<file path="config.mk">
export PLATFORM = ihp-sg13g2
export DESIGN_NAME = rr_request_arbiter8
export DESIGN_NICKNAME = d
export VERILOG_FILES = /design/src/rtl/rr_arb_pkg.sv /design/src/rtl/rr_pick8.sv /design/src/rtl/rr_request_arbiter8.sv
export SDC_FILE = /design/constraint.sdc
export NUM_CORES = 1
export LEC_CHECK = 0
export ABC_AREA = 1
export BUFFER_PORTS_ARGS = -buffer_cell sg13g2_buf_2
export CAP_MARGIN = 30
export CORE_ASPECT_RATIO = 0.7
export CORE_MARGIN = 20
export CORE_UTILIZATION = 40
export CTS_BUF_LIST = sg13g2_buf_16
export DETAILED_ROUTE_END_ITERATION = 6
export PLACE_DENSITY = 0.65
export SETUP_SLACK_MARGIN = 0.05
export SKIP_CTS_REPAIR_TIMING = 1
export SLEW_MARGIN = 20
export SYNTH_ARGS = -nofsm -noshare
export SYNTH_HDL_FRONTEND = slang
export SYNTH_SLANG_ARGS = --single-unit
</file>
<file path="constraint.sdc">
create_clock -name clk -period 2.2 [get_ports clk]
set_input_delay 0.44 -clock clk [delete_from_list [all_inputs] [get_ports clk]]
set_output_delay 0.44 -clock clk [all_outputs]
set_load 0.05 [all_outputs]
</file>
<file path="src/rtl/rr_arb_pkg.sv">
// rtl/rr_arb_pkg.sv - shared constants, FSM state type and index helper for the round-robin arbiter
package rr_arb_pkg;

  localparam int N_REQ = 8;
  localparam int IDX_W = 3;

  typedef enum logic {
    IDLE  = 1'b0,
    GRANT = 1'b1
  } state_t;

  // OR-reduction of set-bit positions; exact for one-hot input, zero for all-zero input
  function automatic logic [IDX_W-1:0] onehot_to_idx(input logic [N_REQ-1:0] oh);
    logic [IDX_W-1:0] idx;
    idx = '0;
    for (int i = 0; i < N_REQ; i++) begin
      if (oh[i]) idx = idx | IDX_W'(i);
    end
    return idx;
  endfunction

endpackage

</file>
<file path="src/rtl/rr_pick8.sv">
// rtl/rr_pick8.sv - combinational first-set-bit search over req starting at index start, wrapping mod 8
module rr_pick8
  import rr_arb_pkg::*;
(
  input  logic [N_REQ-1:0] req,
  input  logic [IDX_W-1:0] start,
  output logic [N_REQ-1:0] pick,
  output logic [IDX_W-1:0] index
);

  logic [N_REQ-1:0] rot;
  logic [IDX_W-1:0] off;
  logic             found;

  // rot[j] is requester (start + j) mod 8, so bit 0 is the highest priority
  always_comb begin
    rot = '0;
    for (int j = 0; j < N_REQ; j++) begin
      rot[j] = req[start + IDX_W'(j)];
    end
  end

  always_comb begin
    found = 1'b0;
    off   = '0;
    for (int j = 0; j < N_REQ; j++) begin
      if (!found && rot[j]) begin
        found = 1'b1;
        off   = IDX_W'(j);
      end
    end
  end

  assign index = start + off;
  assign pick  = found ? (N_REQ'(1) << index) : '0;

endmodule

</file>
<file path="src/rtl/rr_request_arbiter8.sv">
// rtl/rr_request_arbiter8.sv - eight-line round-robin arbiter with hold limit, feeding an 8-to-3 encoder
module rr_request_arbiter8
  import rr_arb_pkg::*;
#(
  parameter int HOLD_MAX = 16
) (
  input  logic             clk,
  input  logic             rst,
  input  logic [N_REQ-1:0] req,
  input  logic             ack,
  output logic [N_REQ-1:0] gnt,
  output logic             en,
  output logic             timeout,
  output logic [IDX_W-1:0] ptr
);

  localparam int              CNT_W   = $clog2(HOLD_MAX + 1);
  localparam logic [CNT_W-1:0] CNT_LIM = CNT_W'(HOLD_MAX - 1);

  state_t           state;
  logic [CNT_W-1:0] cnt;
  logic [N_REQ-1:0] pick;
  logic [IDX_W-1:0] pick_idx;
  logic             gnt_req;
  logic             at_lim;
  logic             rel;

  rr_pick8 u_pick (
    .req   (req),
    .start (ptr),
    .pick  (pick),
    .index (pick_idx)
  );

  assign gnt_req = |(req & gnt);
  assign at_lim  = (cnt == CNT_LIM);
  assign rel     = !gnt_req || ack || at_lim;

  always_ff @(posedge clk or posedge rst) begin
    if (rst) begin
      state   <= IDLE;
      gnt     <= '0;
      en      <= 1'b0;
      timeout <= 1'b0;
      ptr     <= '0;
      cnt     <= '0;
    end else begin
      timeout <= 1'b0;
      case (state)
        IDLE: begin
          if (|req) begin
            gnt   <= pick;
            en    <= 1'b1;
            cnt   <= '0;
            state <= GRANT;
          end else begin
            gnt <= '0;
            en  <= 1'b0;
          end
        end
        GRANT: begin
          if (rel) begin
            gnt     <= '0;
            en      <= 1'b0;
            ptr     <= onehot_to_idx(gnt) + 3'd1;
            // only a pure hold-limit revoke is reported
            timeout <= gnt_req && !ack;
            state   <= IDLE;
          end else begin
            cnt <= cnt + 1'b1;
          end
        end
        default: state <= IDLE;
      endcase
    end
  end

  a_pick_index: assert property (@(posedge clk) disable iff (rst)
    (|pick) |-> (onehot_to_idx(pick) == pick_idx));

endmodule

</file>
==> impl_metrics.yaml, run 1 <==
synthesis:
  synth-xor-area-share_pct: 4.89
  syn_nets: 266
  synth_cell_types: 23
  synth_compound_area_share_pct: 7.03
  yosysSeqAreaShare_pct: 31.4
  ys_warn_count: 1
  mappedNetlistArea_um2: 2970
  muxShareOfSynthArea_pct: 0
  netlist_instances: 255
  synth_seq_cells: 19
  synth_comb_area_leader: "simple AND/OR/NAND/NOR gates"
  yosys.area_share.simple_pct: 46.2
  avgSynthCellArea_um2: 11.6
global_routing:
  grt_max_degree: 9
  grt_antenna_before_repair: 0
  overflow: 0
  grt_pass1_wl_mm: 9.80
  grt_pass1_vias: 1766
  grtUsageTotal_pct: 5.24
timing:
  relSlewSlack_pct: 89.9
  drv_slew: 0
  drv_fanout: 0
  skew_ns: 0.000763
  fin_setup_tns_ns: 0
  rsz0062_at_grt: "no"
  fin_crit_sh_pct: 84.2
  period_minus_slack_ns: 1.85
  setup_viol: 0
  tightest_slew_ns: 0.254
  clock.fmax_mhz: 540
  hold_viol_final: 0
detailed_routing:
  metal4_wirelength_um: 57
  drc: 0
  drtAntennaViolNets: 0
  wl_per_cell_um: 20.6
  vias_per_cell: 5.64
  metal3WireLength_mm: 3.29
  first_pass_iters: 4
  totalWireLength_mm: 5.93
  drt_iter0_markers: 57
  wl_metal2_mm: 2.58
  topRoutingLayerUsed: "Metal4"
  vias: 1625
cts:
  clockBufferDepth: 2
  clkTransAtPathRegs_ns: 0.02
  clock-sinks: 19
  numCtsBuffers: 5
  h-tree-depth: 2
  cts_tree: "built"
  root_buffer: "buf_16"
  clkLatencyLatePin_ns: 0.13
pwr:
  total_leakage_power_uw: 0.243
  peakVddDrop_mv: 15.2
  p_per_area_nw_per_um2: 782
  power_uw: 2610
floorplanning:
  floorplan.initialDensity_pct: 42.4
  ioPinCount: 24
  core_area_um2: 6990
  die_x_um: 143
  n_tap_cell: 0
  die_height_um: 112
  die-area_um2: 16000
  placementRows: 18
critical_path:
  ff2ff_setup_slack_ns: 0.35
  crit_chain: "buf_1, inv_8, buf_1, nand2_1, nand2_1, nand2_1, nand2_1, nand2_1, nand2_1, nand3_1, nor3_2, nor2_1, nor2_2, nand2_2, nand2_2, nand2_1, nand2_2, nand2_1, nand2_1"
  cp_max_fo: 8
  cp.required_ns: 2.22
  r2r-start: "ptr[0]$_DFFE_PP0P_"
  path_common_cell: "nand2_1"
  critPathTopFamily: "simple AND/OR/NAND/NOR gates"
  path_buf_inv: 3
  r2r_end: "gnt[7]$_DFFE_PP0P_"
  critPathArrivalTime_ns: 1.87
  cp-end-kind: "register"
  slowest_stage: "dfrbpq_1"
  cpPeakStageDelay_ns: 0.23
  reg2reg_depth: 19
  worstSetupPathType: "reg2reg"
  start_kind: "register"
placement:
  dp_hpwl_mm: 5.02
  portBuffers: 23
  place.gp.congestion: 0.483
layout:
  layout_common_cells: "nand2_1, nand3_1, inv_1"
  drive_above_1_share_pct: 15.3
  layout_commonest_cell: "nand2_1"
  utilization_pct: 47.6
  antenna_cells: 0
  syn_to_final_growth_pct: 12.2
  finish.net_count: 300
min_path:
  holdCritStartpoint: "cnt[3]$_DFFE_PP0P_"
  min_path_cells: 2
  hold_end: "cnt[3]$_DFFE_PP0P_"
  holdCritPathClass: "reg2reg"
outcome:
  outcome: "finished clean"
run:
  maxCapViolCount: 0
-- cell families after synthesis --
family / count (synthesis)
simple gates: 173
buf+inv: 32
compound gates: 21
flops: 19
xor+xnor: 10
-- worst max-delay path by stage --
stage,end,startpoint,depth (start not counted)
floorplan,gnt[7]$_DFFE_PP0P_,ptr[0]$_DFFE_PP0P_,16
global placement,cnt[3]$_DFFE_PP0P_,req[2],15
detailed placement,cnt[3]$_DFFE_PP0P_,req[2],15
CTS,cnt[2]$_DFFE_PP0P_,ptr[0]$_DFFE_PP0P_,15
global route,gnt[7]$_DFFE_PP0P_,ptr[0]$_DFFE_PP0P_,16
finish,gnt[7]$_DFFE_PP0P_,ptr[0]$_DFFE_PP0P_,19
-- sequential cells by signal, indices dropped and copies added (netlist names) --
signal,cells
cnt,5
ptr,3
timeout,1
gnt,8
en,1
state,1
-- area by class of cell --
class | instances | area (um^2)
Clock buffer | 5 | 227
Multi-Input combinational cell | 204 | 1730
Inverter | 26 | 156
Timing Repair Buffer | 33 | 281
Fill cell | 443 | 3660
Clock inverter | 1 | 5.44
Sequential cell | 19 | 931
-- worst reg2reg max path, stage by stage (launching register included) --
cell and delay (ns):
dfrbpq_1 0.23, buf_1 0.14, inv_8 0.04, buf_1 0.12, nand2_1 0.07, nand2_1 0.06, nand2_1 0.10, nand2_1 0.06
nand2_1 0.05, nand2_1 0.05, nand3_1 0.15, nor3_2 0.13, nor2_1 0.08, nor2_2 0.06, nand2_2 0.09, nand2_2 0.05
nand2_1 0.07, nand2_2 0.06, nand2_1 0.08, nand2_1 0.04
-- metrics by stage --
step | hold WS [ns] | setup slack [ns] | instances | cell area (um^2)
finish | 0.288 | 0.348 | 288 | 3330
global route | 0.298 | 0.0905 | 288 | 3330
CTS | 0.284 | 0.269 | 288 | 3330
detailed placement | 0.278 | 0.273 | 282 | 3090
global placement | 0.273 | 0.265 | 282 | 3090
floorplan | 0.258 | 0.519 | 255 | 2970
-- Yosys cell counts --
cell type | n | share of area, %
a21o_1 | 2 | 0.86
a21oi_1 | 7 | 2.1
a221oi_1 | 2 | 0.98
buf_16 | 1 | 1.5
buf_8 | 4 | 3.2
dfrbpq_1 | 19 | 31
dlygate4sd2_1 | 1 | 0.49
inv_1 | 24 | 4.4
inv_2 | 1 | 0.24
inv_8 | 1 | 0.61
nand2_1 | 105 | 26
nand2_2 | 9 | 3.3
nand2b_1 | 1 | 0.31
nand3_1 | 27 | 8.3
nor2_1 | 21 | 5.1
nor2_2 | 3 | 1.1
nor2b_1 | 3 | 0.92
nor3_1 | 2 | 0.61
nor3_2 | 1 | 0.55
nor4_1 | 1 | 0.37
o21ai_1 | 10 | 3.1
xnor2_1 | 8 | 3.9
xor2_1 | 2 | 0.98
-- metal layers --
metal	vias to the layer above	track usage, %
Metal5	-	0
Metal4	0	0
Metal3	13	10.5
Metal2	734	10.4
Metal1	878	-
-- power by group --
| group | switching [uW] | internal (uW) | total (uW) |
|---|---|---|---|
| Combinational | 967 | 477 | 1440 |
| Sequential | 72.0 | 639 | 711 |
| Clock | 117 | 332 | 449 |
| Total | 1160 | 1450 | 2610 |
No activity file was read; power rests on OpenSTA's default activity.
==> run 2: changes to the inputs <==
PLACE_DENSITY = 0.67   (was 0.65)
clock period = 1.7 ns   (was 2.2 ns; I/O delays follow)
==> run 2 against run 1 <==
Effect of this change:
- first-iteration DRC count rose by 42%
- critical path type unchanged
- sequential power rose by 32%
- via count rose by 8.1%
- utilization rose by 6.0 points
- the flow now finishes with violations (negative setup slack)
- highest routed layer unchanged
- die area did not move
==> impl_metrics.yaml, run 2 (synthesis results as in run 1) <==
detailed_routing:
  drc: 0
  metal4_wirelength_um: 28
  drtAntennaViolNets: 0
  metal3WireLength_mm: 3.34
  totalWireLength_mm: 6.40
  first_pass_iters: 4
  wl_metal2_mm: 3.03
  vias: 1757
  vias_per_cell: 5.42
  drt_iter0_markers: 81
  wl_per_cell_um: 19.8
outcome:
  violations: "negative setup slack"
  outcome: "complete, but fails checks"
floorplanning:
  die-area_um2: 16000
  core_area_um2: 6990
  die_height_um: 112
  placementRows: 18
  die_x_um: 143
  floorplan.initialDensity_pct: 42.4
  n_tap_cell: 0
  ioPinCount: 24
layout:
  largest_reg_flops: 8
  syn_to_final_growth_pct: 26.4
  reg_top3: "gnt: 8 flops, cnt: 5 flops, ptr: 3 flops"
  layout_commonest_cell: "nand2_1"
  top_register: "gnt"
  drive_above_1_share_pct: 23.5
  antenna_cells: 0
  utilization_pct: 53.7
  fin_cells: 324
  layout_common_cells: "nand2_1, buf_1, buf_2"
  finish.net_count: 334
  fill_cells: 440
pwr:
  peakVddDrop_mv: 10.8
  total_leakage_power_uw: 0.220
  p_per_area_nw_per_um2: 1020
  power_uw: 3840
critical_path:
  slowest_stage: "dfrbpq_2"
  cp.required_ns: 1.72
  r2r-start: "ptr[0]$_DFFE_PP0P_"
  critPathTopFamily: "simple AND/OR/NAND/NOR gates"
  crit_chain: "xnor2_1, buf_1, nand2_2, nand2_2, nand2_2, nand2_2, nand3_1, nor3_2, nor2_2, nor2_2, nand2_2, nand2_2, nand2_1, nand2_2, nand2_1, nand2_1"
  critPathArrivalTime_ns: 1.77
  path_common_cell: "nand2_2"
  ff2ff_setup_slack_ns: -0.06
  start_kind: "register"
  path_buf_inv: 1
  cp-end-kind: "register"
  worstSetupPathType: "reg2reg"
  cp_max_fo: 6
  r2r_end: "gnt[5]$_DFFE_PP0P_"
  cpPeakStageDelay_ns: 0.24
  reg2reg_depth: 16
cts:
  clkTransAtPathRegs_ns: 0.02
  clkLatencyLatePin_ns: 0.13
  root_buffer: "buf_16"
  numCtsBuffers: 5
  clockBufferDepth: 2
  h-tree-depth: 2
  cts_tree: "built"
  clock-sinks: 19
global_routing:
  overflow: 0
  grtUsageTotal_pct: 5.59
  grt_pass1_wl_mm: 10.1
  grt_antenna_before_repair: 0
  grt_pass1_vias: 1782
  grt_max_degree: 9
placement:
  portBuffers: 23
  dp_hpwl_mm: 5.10
  place.gp.congestion: 0.489
  dpl.cell_count: 305
run:
  maxCapViolCount: 0
timing:
  fin_crit_sh_pct: 103
  drv_slew: 0
  skew_ns: 0.00178
  worst_hold_slack_ns: 0.278
  setup_viol: 8
  period_minus_slack_ns: 1.76
  fin_setup_tns_ns: -0.408
  relSlewSlack_pct: 90.5
  rsz0062_at_grt: "yes"
  hold_viol_final: 0
  clock.fmax_mhz: 570
  tightest_slew_ns: 0.237
  fin_ws_ns: -0.0550
  drv_fanout: 0
min_path:
  hold_end: "cnt[3]$_DFFE_PP0P_"
  holdCritPathClass: "reg2reg"
  min_path_cells: 2
  holdCritStartpoint: "cnt[3]$_DFFE_PP0P_"
==> run 2: changes by cell type in the layout (fill, tap and decap cells not counted), moves of 5 or more <==
cell / delta
buf_1: +25
buf_2: +5
nand2_2: +11
nand2_1: -11
==> run 2: how the worst max path moves through the flow <==
stage | from | slack [ns] | cells after the start | endpoint
after floorplan | ptr[1]$_DFFE_PP0P_ | 0.08 | 15 | gnt[7]$_DFFE_PP0P_
after detailed placement | req[7] | -0.04 | 18 | gnt[2]$_DFFE_PP0P_
after global placement | req[7] | -0.005 | 15 | cnt[3]$_DFFE_PP0P_
after global routing | ptr[0]$_DFFE_PP0P_ | -0.23 | 16 | gnt[0]$_DFFE_PP0P_
after CTS | ptr[0]$_DFFE_PP0P_ | 0.02 | 12 | cnt[3]$_DFFE_PP0P_
final | ptr[0]$_DFFE_PP0P_ | -0.06 | 16 | gnt[5]$_DFFE_PP0P_
==> run 2: final cells by class <==
class,instances,area [um^2],share of cell area (%)
timing repair buffer,67,602,16.1
clock buffer,5,227,6.05
clock inverter,3,16.3,0.435
multi-input combinational,204,1810,48.3
sequential,19,934,24.9
inverter,26,158,4.21
==> run 2: stage by stage <==
step | cell area (um^2) | setup slack [ns]
5_1_grt | 3750 | -0.233
4_1_cts | 3550 | 0.0150
2_1_floorplan | 2970 | 0.0808
6_report | 3750 | -0.0550
3_5_place_dp | 3310 | -0.0366
3_3_place_gp | 3310 | -0.00487
==> run 2: power by group <==
| group | internal [uW] | switching [uW] |
|---|---|---|
| registers | 831 | 106 |
| logic | 913 | 1410 |
| clock network | 433 | 148 |
==> run 2: worst min-delay path, delay by kind of cell (launching register included) <==
kind               cells  cell delay [ns]
and+or+nand+nor        1             0.03
AOI/OAI and AO/OA      1             0.04
DFF                    1             0.18
==> run 2: per-layer routing <==
metal   vias to the layer above  global-route usage [%]  share of wire (%)
Metal1                      947                       -                  -
Metal2                      802                    11.7                 47
Metal4                        0                       0               0.44
Metal3                        8                    10.7                 52
Metal5                        -                       0                  0
==> run 3: changes to the inputs <==
==> constraint.sdc (replaced) <==
create_clock -name clk -period 1.7 [get_ports clk]
set_input_delay 0.34 -clock clk [delete_from_list [all_inputs] [get_ports clk]]
set_output_delay 0.34 -clock clk [all_outputs]
set_load 0.1 [all_outputs]
==> run 3 against run 2 <==
Effect of this change:
- the run still ends with negative setup slack unresolved
- combinational power grew 18%
- largest cell class unchanged
- critical path depth did not move
- power grew 11%
- critical endpoint unchanged
- largest power group unchanged
==> impl_metrics.yaml, run 3 (synthesis results as in run 1) <==
layout:
  antenna_cells: 0
  finish.net_count: 344
  layout_commonest_cell: "nand2_1"
  syn_to_final_growth_pct: 32.0
  reg_top3: "gnt: 8 flops, cnt: 5 flops, ptr: 3 flops"
  fin_cells: 334
  top_register: "gnt"
  drive_above_1_share_pct: 30.5
  layout_common_cells: "nand2_1, nand2_2, buf_1"
  largest_reg_flops: 8
timing:
  relSlewSlack_pct: 91.3
  fin_crit_sh_pct: 101
  hold_viol_final: 0
  drv_fanout: 0
  tightest_slew_ns: 0.217
  fin_ws_ns: -0.0125
  drv_slew: 0
  clock.fmax_mhz: 584
  worst_hold_slack_ns: 0.276
  rsz0062_at_grt: "yes"
  skew_ns: 0.00147
  setup_viol: 5
  period_minus_slack_ns: 1.71
pwr:
  p_per_area_nw_per_um2: 1090
  peakVddDrop_mv: 31.7
  total_leakage_power_uw: 0.217
cts:
  clkLatencyLatePin_ns: 0.13
  root_buffer: "buf_16"
  clockBufferDepth: 2
  clock-sinks: 19
  clkTransAtPathRegs_ns: 0.02
  numCtsBuffers: 5
  cts_tree: "built"
  h-tree-depth: 2
critical_path:
  start_kind: "register"
  cp_max_fo: 6
  reg2reg_depth: 16
  critPathArrivalTime_ns: 1.73
  cp-end-kind: "register"
  worstSetupPathType: "reg2reg"
  cp.required_ns: 1.72
global_routing:
  grt_max_degree: 9
  grt_pass1_vias: 1794
  grtUsageTotal_pct: 5.56
  grt_pass1_wl_mm: 10.1
  overflow: 0
  grt_antenna_before_repair: 0
run:
  maxCapViolCount: 0
detailed_routing:
  wl_metal2_mm: 3.13
  metal4_wirelength_um: 34
  vias_per_cell: 5.25
  drtAntennaViolNets: 0
  totalWireLength_mm: 6.57
  drt_iter0_markers: 61
  vias: 1752
  metal3WireLength_mm: 3.40
  wl_per_cell_um: 19.7
  drc: 0
  first_pass_iters: 4
floorplanning:
  die_height_um: 112
  ioPinCount: 24
  n_tap_cell: 0
  floorplan.initialDensity_pct: 42.4
  die-area_um2: 16000
  core_area_um2: 6990
  die_x_um: 143
  placementRows: 18
outcome:
  violations: "negative setup slack"
  outcome: "complete, but fails checks"
min_path:
  min_path_cells: 1
  holdCritPathClass: "reg2reg"
placement:
  dp_hpwl_mm: 5.11
  place.gp.congestion: 0.497
  portBuffers: 23
  dpl.cell_count: 314
[run 3: changes by cell type in the layout (fill, tap and decap cells not counted), moves of 2 or more]
cell	change
nand2_1	-26
nand2_2	+26
buf_1	+9
a21oi_1	+3
a21oi_2	-3
buf_8	-2
nor2_1	-2
nor2_2	+2
[run 3: layout make-up]
type	count	area (um^2)
Clock buffer	5	227
Clock inverter	3	16.3
Fill cell	415	3070
Inverter	26	158
Multi-Input combinational cell	204	1890
Sequential cell	19	936
Timing Repair Buffer	77	689
[run 3: final timing paths]
path | from | end | slack, ns
worst max register to register | ptr[0]$_DFFE_PP0P_ | gnt[5]$_DFFE_PP0P_ | -0.01
worst min-delay path | cnt[4]$_DFFE_PP0P_ | cnt[4]$_DFFE_PP0P_ | 0.28
max in group asynchronous | rst | cnt[4]$_DFFE_PP0P_ | 0.91
worst min register to register | cnt[4]$_DFFE_PP0P_ | cnt[4]$_DFFE_PP0P_ | 0.28
min in group asynchronous | rst | gnt[2]$_DFFE_PP0P_ | 0.53
worst max-delay path | ptr[0]$_DFFE_PP0P_ | gnt[5]$_DFFE_PP0P_ | -0.01
[run 3: metrics by stage]
| step | power, uW | utilization [%] | TNS (ns) | setup WS, ns | cell area [um^2] |
|---|---|---|---|---|---|
| after global placement | 3140 | 48.2 | -0.0484 | -0.0171 | 3370 |
| after CTS | 3780 | 51.7 | -0.390 | -0.0496 | 3610 |
| final | 4260 | 56.0 | -0.0337 | -0.0125 | 3920 |
| after floorplan | 2650 | - | 0 | 0.0364 | 2970 |
| after global routing | 4560 | 56.0 | -1.52 | -0.176 | 3920 |
| after detailed placement | 3170 | 48.2 | -0.528 | -0.0750 | 3370 |
[run 3: per-layer routing]
metal,up-vias,GRT usage (%),part of all wire (%)
Metal1,976,-,-
Metal2,768,10.9,48
Metal3,8,11.2,52
Metal4,0,0,0.52
Metal5,-,0,0
[run 3: report_power, final]
part | internal [uW] | total (uW) | switching [uW]
Clock | 433 | 588 | 155
Sequential | 833 | 940 | 107
Combinational | 1010 | 2730 | 1720
Total | 2270 | 4260 | 1980
[run 3: worst max-delay path: stages (launching register included)]
cell and delay, ns:
dfrbpq_2 0.24, xnor2_1 0.12, buf_2 0.13, buf_1 0.08, nand2_1 0.05, nand3_1 0.05, nand2_2 0.07, nor2_2 0.11
nand2_2 0.10, nor3_2 0.13, nor2_2 0.07, nor2_2 0.06, nand2_2 0.09, nand3_1 0.09, nand2_2 0.11, nand2_2 0.05
nand2_1 0.04
